[config.mk]
export PLATFORM = ihp-sg13g2
export DESIGN_NAME = cpu_control_unit
export DESIGN_NICKNAME = d
export VERILOG_FILES = /design/src/rtl/cpu_control_unit.sv
export SDC_FILE = /design/constraint.sdc
export NUM_CORES = 1
export LEC_CHECK = 0
export BUFFER_PORTS_ARGS = -buffer_cell sg13g2_buf_1
export CORE_MARGIN = 25
export CORE_UTILIZATION = 53
export CTS_CLUSTER_DIAMETER = 200
export DETAILED_ROUTE_END_ITERATION = 10
export PLACE_DENSITY_LB_ADDON = 0.08
export RECOVER_POWER = 100
export SETUP_SLACK_MARGIN = 0.02
export SLEW_MARGIN = 20
export SYNTH_ARGS = -nofsm -noshare
export SYNTH_HDL_FRONTEND = slang
export SYNTH_SLANG_ARGS = --single-unit
export TNS_END_PERCENT = 100
[constraint.sdc]
create_clock -name clk -period 3.33 [get_ports clk]
set_input_delay 0.333 -clock clk [delete_from_list [all_inputs] [get_ports clk]]
set_output_delay 0.333 -clock clk [all_outputs]
set_load 0.01 [all_outputs]
[src/rtl/cpu_control_unit.sv]
// Fetch/decode/execute sequencer for the von_neumann CPU with memory-wait watchdog and retire counter.
// Optional feature: define CU_ILLEGAL_TRAP_EN to send opcodes 7..E to FAULT instead of executing them as NOP.
module cpu_control_unit #(
  parameter int unsigned WAIT_LIMIT = 15,
  parameter int unsigned CNT_W      = 16
) (
  input  logic             clk,
  input  logic             REST,
  input  logic             RUN,
  input  logic [3:0]       IR_OPCODE,
  input  logic             ACC_ZERO,
  input  logic             MEM_ACK,
  output logic             MAR_SEL,
  output logic             MAR_LOAD,
  output logic             MEM_RD,
  output logic             MEM_WR,
  output logic             IR_LOAD,
  output logic             PC_INC,
  output logic             PC_LOAD,
  output logic             ACC_LOAD,
  output logic [1:0]       ALU_OP,
  output logic             HALTED,
  output logic             FAULT,
  output logic [3:0]       STATE,
  output logic [CNT_W-1:0] INSTR_CNT
);

  typedef enum logic [3:0] {
    S_IDLE  = 4'd0,
    S_F1    = 4'd1,
    S_F2    = 4'd2,
    S_F3    = 4'd3,
    S_DEC   = 4'd4,
    S_E1    = 4'd5,
    S_E2    = 4'd6,
    S_E3    = 4'd7,
    S_HALT  = 4'd8,
    S_FAULT = 4'd9
  } state_t;

  typedef enum logic [3:0] {
    OP_NOP = 4'h0,
    OP_LDA = 4'h1,
    OP_ADD = 4'h2,
    OP_SUB = 4'h3,
    OP_STA = 4'h4,
    OP_JMP = 4'h5,
    OP_JZ  = 4'h6,
    OP_HLT = 4'hF
  } opcode_t;

  state_t           state;
  state_t           next_state;
  opcode_t          op_q;
  logic [7:0]       wait_cnt;
  logic [CNT_W-1:0] instr_cnt;
  logic             retire;
  logic             wait_expired;

  // One more ACK-less cycle would make the wait count reach WAIT_LIMIT.
  assign wait_expired = (wait_cnt == 8'(WAIT_LIMIT - 1));

  always_comb begin
    next_state = state;
    retire     = 1'b0;
    case (state)
      S_IDLE:  if (RUN) next_state = S_F1;
      S_F1:    next_state = S_F2;
      S_F2: begin
        if (MEM_ACK)           next_state = S_F3;
        else if (wait_expired) next_state = S_FAULT;
      end
      S_F3:    next_state = S_DEC;
      S_DEC: begin
        case (opcode_t'(IR_OPCODE))
          OP_NOP, OP_JMP, OP_JZ: begin
            next_state = S_F1;
            retire     = 1'b1;
          end
          OP_LDA, OP_ADD, OP_SUB, OP_STA: next_state = S_E1;
          OP_HLT: begin
            next_state = S_HALT;
            retire     = 1'b1;
          end
          default: begin
`ifdef CU_ILLEGAL_TRAP_EN
            next_state = S_FAULT;
`else
            next_state = S_F1;
            retire     = 1'b1;
`endif
          end
        endcase
      end
      S_E1:    next_state = S_E2;
      S_E2: begin
        if (MEM_ACK) begin
          if (op_q == OP_STA) begin
            next_state = S_F1;
            retire     = 1'b1;
          end else begin
            next_state = S_E3;
          end
        end else if (wait_expired) begin
          next_state = S_FAULT;
        end
      end
      S_E3: begin
        next_state = S_F1;
        retire     = 1'b1;
      end
      S_HALT:  next_state = S_HALT;
      S_FAULT: next_state = S_FAULT;
      default: next_state = S_IDLE;
    endcase
  end

  always_ff @(posedge clk) begin
    if (!REST) begin
      state     <= S_IDLE;
      op_q      <= OP_NOP;
      wait_cnt  <= '0;
      instr_cnt <= '0;
    end else begin
      state <= next_state;
      if (state == S_DEC) op_q <= opcode_t'(IR_OPCODE);
      // Held at zero outside the memory-wait states, so it is already clear on entry.
      if ((state == S_F2 || state == S_E2) && !MEM_ACK) wait_cnt <= wait_cnt + 8'd1;
      else                                              wait_cnt <= '0;
      if (retire) instr_cnt <= instr_cnt + CNT_W'(1);
    end
  end

  always_comb begin
    MAR_SEL  = 1'b0;
    MAR_LOAD = 1'b0;
    MEM_RD   = 1'b0;
    MEM_WR   = 1'b0;
    IR_LOAD  = 1'b0;
    PC_INC   = 1'b0;
    PC_LOAD  = 1'b0;
    ACC_LOAD = 1'b0;
    ALU_OP   = 2'b00;
    case (state)
      S_F1:  MAR_LOAD = 1'b1;
      S_F2:  MEM_RD = 1'b1;
      S_F3: begin
        IR_LOAD = 1'b1;
        PC_INC  = 1'b1;
      end
      S_DEC: PC_LOAD = (IR_OPCODE == OP_JMP) || ((IR_OPCODE == OP_JZ) && ACC_ZERO);
      S_E1: begin
        MAR_SEL  = 1'b1;
        MAR_LOAD = 1'b1;
      end
      S_E2: begin
        if (op_q == OP_STA) MEM_WR = 1'b1;
        else                MEM_RD = 1'b1;
      end
      S_E3: begin
        ACC_LOAD = 1'b1;
        case (op_q)
          OP_ADD:  ALU_OP = 2'b01;
          OP_SUB:  ALU_OP = 2'b10;
          default: ALU_OP = 2'b00;
        endcase
      end
      default: ;
    endcase
  end

  assign HALTED    = (state == S_HALT);
  assign FAULT     = (state == S_FAULT);
  assign STATE     = state;
  assign INSTR_CNT = instr_cnt;

endmodule

==> results of run 1 <==
worst max-delay path by stage:
stage                 startpoint  slack, ns            end
global placement    IR_OPCODE[0]       1.62   INSTR_CNT[5]
CTS                     STATE[2]       1.69   INSTR_CNT[2]
floorplan                MEM_ACK       2.11  INSTR_CNT[15]
finish                  STATE[2]       1.49   INSTR_CNT[2]
global route            STATE[2]       1.29   INSTR_CNT[2]
detailed placement  IR_OPCODE[0]       1.55   INSTR_CNT[2]
area by class of cell:
cell class / instances / area (sq um) / share of cell area (%)
Sequential cell: 32 / 1570 / 40.6
Timing Repair Buffer: 49 / 356 / 9.21
Multi-Input combinational cell: 156 / 1530 / 39.8
Inverter: 7 / 38.1 / 0.987
Clock buffer: 9 / 131 / 3.39
Tie cell: 32 / 232 / 6.02
power by group:
part / internal [mW] / total (mW) / switching (mW)
clock network: 0.0985 / 0.183 / 0.0847
registers: 0.524 / 0.528 / 0.00328
logic: 0.0142 / 0.0387 / 0.0245
total: 0.637 / 0.750 / 0.113
per-layer routing:
metal | global-route usage (%) | vias to the layer above
Metal5 | 0 | -
Metal3 | 7.71 | 35
Metal2 | 13.3 | 707
Metal4 | 0 | 2
Metal1 | - | 869
Yosys cell counts (2+ instances only):
master | instances | share of area [%]
dfrbpq_1 | 32 | 48
a21oi_1 | 24 | 6.6
nor2_1 | 22 | 4.9
nand2_1 | 19 | 4.2
o21ai_1 | 14 | 3.9
or3_1 | 12 | 4.6
nand3_1 | 9 | 2.5
nor3_1 | 7 | 1.9
and2_1 | 6 | 1.7
inv_1 | 6 | 0.99
nand2b_1 | 6 | 1.7
xor2_1 | 5 | 2.2
buf_1 | 4 | 0.88
mux2_1 | 4 | 2.2
nand4_1 | 4 | 1.3
a221oi_1 | 3 | 1.3
nor2b_1 | 3 | 0.83
and3_1 | 2 | 0.77
and4_1 | 2 | 0.88
buf_2 | 2 | 0.55
buf_8 | 2 | 1.4
nor4_2 | 2 | 1.3
or2_1 | 2 | 0.55
xnor2_1 | 2 | 0.88
sequential cells by signal, indices dropped and copies added (netlist names):
name / count
INSTR_CNT: 16
op_q: 4
wait_cnt: 8
STATE: 4
worst register-to-register path: stages, from the launching register on:
cell and delay [ns]:
dfrbpq_1 0.25, inv_1 0.09, nor4_1 0.43, a221oi_1 0.21
buf_1 0.17, buf_1 0.15, buf_1 0.16, or3_1 0.18
a21oi_1 0.08
kinds of logic after synthesis:
family / share of synthesized area (%)
xor gates and xnor gates: 3.09
DFF: 47.7
AOI/OAI and AO/OA: 12.2
other: 0.221
and+or+nand+nor: 30.0
buffers and inverters: 4.53
muxes: 2.21
metrics by stage:
stage / util (%) / instance area [sq um]
finish: 65.2 / 3860
global route: 65.2 / 3860
CTS: 65.7 / 3890
detailed placement: 63.5 / 3760
global placement: 63.5 / 3760
floorplan: - / 3510
==> run_results.csv, run 1 <==
group,metric,value,unit
min_path,hold_class,"reg2reg",
detailed_routing,first_pass_iters,4,
placed_design,hpwl,4.79,mm
clock_tree,cts.hold.buffers_added,0,
floorplan,die-width,129,um
sta,layout_setup_ws,1.49,ns
logic_synthesis,synthFlopType,"dfrbpq_1",
sta,worst_pin_slew,0.494,ns
setup_path,cp_cell_sequence,"inv_1 > nor4_1 > a221oi_1 > buf_1 > buf_1 > buf_1 > or3_1 > a21oi_1",
clock_tree,cts_tree,"built",
logic_synthesis,synth.distinct_cells,35,
clock_tree,clock_sinks,32,
cells_and_area,nFillCells,334,
setup_path,crit_top_cell,"buf_1",
cells_and_area,nets,296,
clock_tree,cts_max_path_buffers,2,
global_routing,overflow,0,
power_and_ir_drop,peakVddDrop,0.00170,V
setup_path,cp.arrival,1.93,ns
sta,setup-tns-final,0,ns
detailed_routing,wl_metal4,170,um
clock_tree,post-cts-setup-buffers,0,
detailed_routing,wl_metal3,2.60,mm
cells_and_area,final_cell_mix,"49 x buf_1, 32 x dfrbpq_1, 32 x tiehi",
cells_and_area,final_common_cell,"buf_1",
setup_path,critPathKind,"reg2reg",
clock_tree,cts_resized,0,
setup_path,crit_family,"simple AND/OR/NAND/NOR gates",
logic_synthesis,ys_seq_elements,32,
floorplan,core-area,5910,sq um
sta,fanout_violations,0,
logic_synthesis,syn_inst,205,
min_path,hold_depth,2,
setup_path,reg2reg_slack,1.49,ns
placed_design,portBuffers,40,
global_routing,grt_pass1_vias,1554,
detailed_routing,wl_metal2,3.20,mm
setup_path,reg2reg_to,"INSTR_CNT[2]",
detailed_routing,viasPerCell,5.66,
logic_synthesis,synth_area,3280,sq um
global_routing,grt_max_degree,9,
cells_and_area,diodes,0,
detailed_routing,postRouteAntennaNets,0,
clock_tree,cts_root_buf,"buf_4",
detailed_routing,drcViolationCount,0,
logic_synthesis,yosysSeqAreaShare,47.7,%
setup_path,rr_worst_depth,8,
floorplan,fp.dieH,129,um
clock_tree,clock_latency,0.21,ns
sta,maxSlewViolCount,0,
sta,setup_viol,0,
sta,slew_headroom,80.3,%
setup_path,critPathBufInv,4,
cells_and_area,drive_above_1_share,3.86,%
detailed_routing,post_drt_wl_per_cell,21.0,um
global_routing,grt.total_usage,5.09,%
logic_synthesis,ys_warn_count,1,
power_and_ir_drop,power,750,uW
detailed_routing,highest_layer,"Metal5",
placed_design,pre_cts_slack,1.55,ns
power_and_ir_drop,power_density,194,nW/um^2
floorplan,initial_utilization,55.5,%
min_path,holdPathEnd,"op_q[2]",
setup_path,crit_fanout,8,
setup_path,crit_path_max_incr_delay,0.43,ns
clock_tree,htree_levels,3,
detailed_routing,vias,1613,
floorplan,ios,41,
setup_path,end_kind,"flip-flop",
sta,hold_violations,0,
job,maxCapViolCount,0,
sta,hold_ws,0.307,ns
cells_and_area,final_cell_count_no_fill,285,
floorplan,num_rows,20,
clock_tree,cts-buffers-inserted,9,
sta,rsz0062_at_grt,"false",
sta,post-route-period-util,55.3,%
clock_tree,clk_pin_slew,0.04,ns
detailed_routing,routed_wl,5.98,mm
power_and_ir_drop,p_leak,139,nW
setup_path,cpMaxStageDelayCell,"nor4_1",
min_path,min_from,"op_q[2]",
setup_path,crit_path_start_kind,"flip-flop",
status,run_status,"finished, final reports clean",
sta,fmax,543,MHz
logic_synthesis,synth.avg_cell_area,16.0,sq um
placed_design,place_congestion,0.530,
setup_path,critical_path_cell_count,8,
setup_path,cp.required,3.42,ns
global_routing,grt_first_pass_wirelength,9.22,mm
cells_and_area,area_growth,17.5,%
global_routing,antenna_found_initial,0,
detailed_routing,initialDrtViolationCount,48,
sta,finClkSkew,0.00403,ns
setup_path,timing.rr.start,"STATE[2]",
placed_design,dp.cells,276,
floorplan,dieArea,16600,sq um
floorplan,n_tap_cell,0,
sta,layout_min_cycle_time,1.84,ns
(Power assumes the default switching activity.)
==> inputs of run 2 (changes only) <==
==> constraint.sdc (replaced) <==
create_clock -name clk -period 1.9 [get_ports clk]
set_input_delay 0.19 -clock clk [delete_from_list [all_inputs] [get_ports clk]]
set_output_delay 0.19 -clock clk [all_outputs]
set_load 0.01 [all_outputs]
==> run 2 against run 1 <==
  * Wire length shrank 4.0%
  * Hold slack lost 0.13 ns
  * Critical path depth down 1
  * Sequential power increased by 75%
  * Sequential share of layout area fell by 0.28 points
  * Final cell count is 0.70% higher
  * Total power rose by 75%
  * Clock skew up 0.00088 ns
  * First-iteration DRC count shrank 35%
  * Clock-buffer cell count is the same
  * Register-to-register slack got worse by 1.0 ns
  * Via count fell by 2.0%
  * Critical endpoint is now INSTR_CNT[3]
  * Largest cell class unchanged
==> run_results.csv, run 2 (synthesized netlist as in run 1, its figures left out) <==
group,metric,value,unit
clock_tree,cts.hold.buffers_added,0,
cells_and_area,largest_reg_flops,16,
power_and_ir_drop,switching_share,14.8,%
global_routing,grt.total_usage,5.15,%
clock_tree,htree_levels,3,
cells_and_area,final_common_cell,"buf_1",
setup_path,crit_top_cell,"buf_1",
cells_and_area,final_util,65.7,%
sta,fanout_violations,0,
setup_path,crit_fanout,6,
placed_design,place_congestion,0.532,
detailed_routing,post_drt_wl_per_cell,20.0,um
detailed_routing,initialDrtViolationCount,31,
detailed_routing,wl_metal2,3.09,mm
cells_and_area,nFillCells,317,
cells_and_area,final_cell_mix,"51 x buf_1, 32 x dfrbpq_1, 32 x tiehi",
power_and_ir_drop,peakVddDrop,0.00179,V
detailed_routing,viasPerCell,5.51,
power_and_ir_drop,power.clock.fraction,24.3,%
clock_tree,clock_sinks,32,
sta,maxSlewViolCount,0,
sta,worst_pin_slew,0.339,ns
clock_tree,post-cts-setup-buffers,0,
setup_path,cp_cell_sequence,"nor2b_1 > and3_1 > a221oi_1 > buf_1 > buf_1 > or3_1 > a21oi_1",
global_routing,antenna_found_initial,0,
floorplan,initial_utilization,55.5,%
floorplan,dieArea,16600,sq um
cells_and_area,nets,298,
cells_and_area,multi_input_area,1550,sq um
floorplan,num_rows,20,
setup_path,end_kind,"flip-flop",
sta,layout_min_cycle_time,1.44,ns
power_and_ir_drop,comb_power_share,5.1,%
clock_tree,clk_pin_slew,0.04,ns
detailed_routing,wl_metal4,94,um
min_path,hold_class,"in2reg",
setup_path,cp.arrival,1.53,ns
cells_and_area,diodes,0,
setup_path,cpMaxStageDelayCell,"dfrbpq_1",
cells_and_area,drive_above_1_share,4.53,%
clock_tree,cts_max_path_buffers,2,
placed_design,portBuffers,40,
power_and_ir_drop,p_int,1.12,mW
sta,setup_viol,0,
detailed_routing,first_pass_iters,4,
clock_tree,clock_latency,0.22,ns
cells_and_area,area_growth,18.3,%
sta,hold_violations,0,
setup_path,critPathKind,"reg2reg",
clock_tree,cts_tree,"built",
clock_tree,cts-buffers-inserted,9,
setup_path,cp.required,1.99,ns
floorplan,core-area,5910,sq um
detailed_routing,vias,1581,
clock_tree,cts_resized,0,
detailed_routing,routed_wl,5.74,mm
floorplan,ios,41,
power_and_ir_drop,p_leak,139,nW
detailed_routing,wl_metal3,2.56,mm
sta,setup-tns-final,0,ns
floorplan,fp.dieH,129,um
clock_tree,cts_root_buf,"buf_4",
global_routing,grt_max_degree,9,
floorplan,die-width,129,um
status,run_status,"finished, final reports clean",
cells_and_area,register_area,1570,sq um
placed_design,hpwl,4.69,mm
sta,slew_headroom,86.5,%
power_and_ir_drop,power_density,337,nW/um^2
power_and_ir_drop,sequentialPowerShare,70.5,%
global_routing,grt_first_pass_wirelength,9.46,mm
detailed_routing,drcViolationCount,0,
floorplan,n_tap_cell,0,
placed_design,dp.cells,278,
global_routing,grt_pass1_vias,1615,
detailed_routing,postRouteAntennaNets,0,
sta,rsz0062_at_grt,"false",
sta,post-route-period-util,75.8,%
global_routing,overflow,0,
cells_and_area,final_cell_count_no_fill,287,
job,maxCapViolCount,0,
sta,finClkSkew,0.00491,ns
setup_path,crit_path_max_incr_delay,0.23,ns
setup_path,crit_path_start_kind,"flip-flop",
sta,fmax,695,MHz
power_and_ir_drop,switchingPower,195,uW
[run 2: power by group through the flow]
stage | clock network, mW | logic [mW] | registers [mW]
after CTS | 0.330 | 0.0677 | 0.924
after global routing | 0.360 | 0.0768 | 0.925
final | 0.319 | 0.0675 | 0.925
after detailed placement | 0 | 0.0674 | 0.934
after floorplan | 0 | 0.0470 | 0.933
after global placement | 0 | 0.0672 | 0.934
[run 2: worst paths after layout]
kind | from | endpoint | slack (ns) | cells after the start
worst min-delay path | IR_OPCODE[2] | op_q[2] | 0.18 | 3
worst max-delay path | STATE[1] | INSTR_CNT[3] | 0.46 | 7
worst min register to register | op_q[2] | op_q[2] | 0.30 | 2
worst max register to register | STATE[1] | INSTR_CNT[3] | 0.46 | 7
[run 2: worst max-delay path: cells and delay by family, from the launching register on]
| family | cells | cell delay (ns) |
|---|---|---|
| flip-flops | 1 | 0.23 |
| AND/OR/NAND/NOR | 3 | 0.60 |
| AO/OA/AOI/OAI | 2 | 0.20 |
| buffers and inverters | 2 | 0.29 |
[run 2: through the flow]
stage	cell area, sq um	hold slack (ns)	power (mW)	setup slack (ns)
floorplan	3510	0.269	0.981	0.691
global placement	3770	0.288	1.00	0.415
detailed placement	3770	0.290	1.00	0.354
CTS	3900	0.166	1.32	0.478
global route	3890	0.172	1.36	0.294
finish	3890	0.177	1.31	0.461
[run 2: layer usage]
layer	up-vias	share of wire [%]	track usage [%]
Metal3	25	45	8.36
Metal5	-	0	0
Metal4	0	1.6	0
Metal1	880	-	-
Metal2	676	54	12.8
[run 2: area by class of cell]
type | instances | area share (%)
Multi-Input combinational cell | 156 | 39.8
Tie cell | 32 | 5.98
Clock buffer | 9 | 3.36
Sequential cell | 32 | 40.3
Inverter | 7 | 1.03
Timing Repair Buffer | 51 | 9.52
==> inputs of run 3 (changes only) <==
==> constraint.sdc (replaced) <==
create_clock -name clk -period 1.4 [get_ports clk]
set_input_delay 0.14 -clock clk [delete_from_list [all_inputs] [get_ports clk]]
set_output_delay 0.14 -clock clk [all_outputs]
set_load 0.01 [all_outputs]
==> run 3 against run 2 <==
  * Flip-flop and latch count is the same
  * Sequential share of layout area shrank 0.94 points
  * Fmax grew 13%
  * First-iteration DRC count grew 130%
  * Hold slack lost 0.041 ns
  * Register-to-register slack lost 0.34 ns
  * Core utilization grew 1.6 points
  * Final cell count grew 3.1%
  * Critical endpoint is now INSTR_CNT[15]
  * Largest cell class is now multi-input gates
  * Largest power group unchanged
==> run_results.csv, run 3 (synthesized netlist as in run 1, its figures left out) <==
group,metric,value,unit
min_path,hold_depth,3,
placed_design,place_area,3840,sq um
detailed_routing,post_drt_wl_per_cell,20.3,um
clock_tree,post-cts-setup-buffers,0,
clock_tree,cts-buffers-inserted,9,
job,maxCapViolCount,0,
setup_path,reg2reg_slack,0.12,ns
detailed_routing,wl_metal4,177,um
detailed_routing,wl_metal2,3.31,mm
clock_tree,cts_root_buf,"buf_4",
setup_path,crit_path_max_incr_delay,0.25,ns
setup_path,cp.arrival,1.37,ns
sta,setup-tns-final,0,ns
cells_and_area,diodes,0,
setup_path,timing.rr.start,"INSTR_CNT[1]",
sta,layout_min_cycle_time,1.28,ns
global_routing,antenna_found_initial,0,
clock_tree,clk_pin_slew,0.04,ns
sta,slew_headroom,90.8,%
setup_path,end_kind,"flip-flop",
min_path,hold_class,"in2reg",
cells_and_area,final_area,3980,sq um
detailed_routing,drcViolationCount,0,
cells_and_area,area_growth,21.2,%
placed_design,dp.cells,287,
sta,fanout_violations,0,
floorplan,initial_utilization,55.5,%
sta,maxSlewViolCount,0,
floorplan,n_tap_cell,0,
clock_tree,clock_sinks,32,
cells_and_area,nets,307,
power_and_ir_drop,power_density,449,nW/um^2
setup_path,cp.required,1.49,ns
power_and_ir_drop,p_leak,133,nW
cells_and_area,drive_above_1_share,5.74,%
min_path,holdPathEnd,"op_q[3]",
sta,post-route-period-util,91.2,%
detailed_routing,initialDrtViolationCount,70,
status,run_status,"finished, final reports clean",
setup_path,cpMaxStageDelayCell,"dfrbpq_1",
clock_tree,cts_tree,"built",
floorplan,num_rows,20,
placed_design,place_congestion,0.528,
clock_tree,clock_latency,0.21,ns
setup_path,reg2reg_to,"INSTR_CNT[15]",
sta,hold_violations,0,
cells_and_area,multi_input_area,1570,sq um
global_routing,grt_first_pass_wirelength,9.31,mm
cells_and_area,nFillCells,315,
detailed_routing,viasPerCell,5.44,
floorplan,ios,41,
floorplan,core-area,5910,sq um
setup_path,cp_cell_sequence,"and4_1 > and3_1 > nand3_1 > nor4_2 > mux2_1",
global_routing,grt_pass1_vias,1554,
cells_and_area,largest_reg_flops,16,
detailed_routing,wl_metal3,2.54,mm
sta,fmax,783,MHz
cells_and_area,final_cell_count_no_fill,296,
setup_path,crit_path_start_kind,"flip-flop",
clock_tree,htree_levels,3,
global_routing,overflow,0,
placed_design,portBuffers,40,
sta,hold_ws,0.136,ns
sta,rsz0062_at_grt,"false",
detailed_routing,first_pass_iters,4,
global_routing,grt_max_degree,9,
clock_tree,cts_max_path_buffers,2,
sta,worst_pin_slew,0.231,ns
cells_and_area,final_common_cell,"buf_1",
min_path,min_from,"IR_OPCODE[3]",
cells_and_area,final_cell_mix,"59 x buf_1, 32 x dfrbpq_1, 32 x tiehi",
detailed_routing,postRouteAntennaNets,0,
floorplan,die-width,129,um
cells_and_area,register_area,1570,sq um
power_and_ir_drop,power,1.79,mW
setup_path,rr_worst_depth,5,
detailed_routing,routed_wl,6.02,mm
sta,setup_viol,0,
power_and_ir_drop,peakVddDrop,0.00267,V
global_routing,grt.total_usage,5.13,%
floorplan,fp.dieH,129,um
clock_tree,cts.hold.buffers_added,0,
setup_path,critPathKind,"reg2reg",
sta,finClkSkew,0.00152,ns
placed_design,hpwl,4.90,mm
setup_path,crit_fanout,7,
floorplan,dieArea,16600,sq um
detailed_routing,vias,1611,
-- run 3: cell count changes in the layout (fill, tap and decap cells not counted), sizes merged --
cell,previous run,this run
buf,60,69
-- run 3: worst max-delay path by stage --
stage | slack, ns | startpoint | endpoint
finish | 0.12 | INSTR_CNT[1] | INSTR_CNT[15]
global route | 0.03 | INSTR_CNT[1] | INSTR_CNT[15]
CTS | 0.10 | op_q[3] | INSTR_CNT[8]
floorplan | 0.19 | INSTR_CNT[2] | INSTR_CNT[15]
global placement | 0.1 | IR_OPCODE[1] | INSTR_CNT[7]
detailed placement | 0.08 | IR_OPCODE[0] | INSTR_CNT[8]
-- run 3: area by class of cell --
| class | instances | area share, % |
|---|---|---|
| Clock buffer | 9 | 3.28 |
| Multi-Input combinational cell | 156 | 39.5 |
| Tie cell | 32 | 5.84 |
| Timing Repair Buffer | 60 | 11.0 |
| Sequential cell | 32 | 39.4 |
| Inverter | 7 | 1.00 |
-- run 3: layer usage --
layer	part of all wire (%)	vias to the layer above	global-route usage (%)
Metal1	-	894	-
Metal2	55	686	13.6
Metal3	42	31	7.62
Metal4	2.9	0	0
Metal5	0	-	0
-- run 3: power by group --
| group | switching, mW | internal (mW) |
|---|---|---|
| registers | 0.00594 | 1.25 |
| clock network | 0.199 | 0.234 |
| logic | 0.0613 | 0.0375 |
| total | 0.266 | 1.52 |
-- run 3: metrics by stage --
stage | utilization [%] | setup WS, ns
3_5_place_dp | 64.9 | 0.0838
6_report | 67.3 | 0.123
4_1_cts | 67.1 | 0.104
2_1_floorplan | - | 0.191
3_3_place_gp | 64.9 | 0.0993
5_1_grt | 67.3 | 0.0266
-- run 3: what timing repair did --
action                                  4_1_cts  5_1_grt
resized for setup                             0        1
endpoints found under the setup margin        0        4
endpoints found under the hold margin         0        0
-- run 3: worst max-delay path, delay by kind of cell, from the launching register on --
kind	cells	cell delay (ns)
flops	1	0.25
mux	1	0.20
simple gates	4	0.70
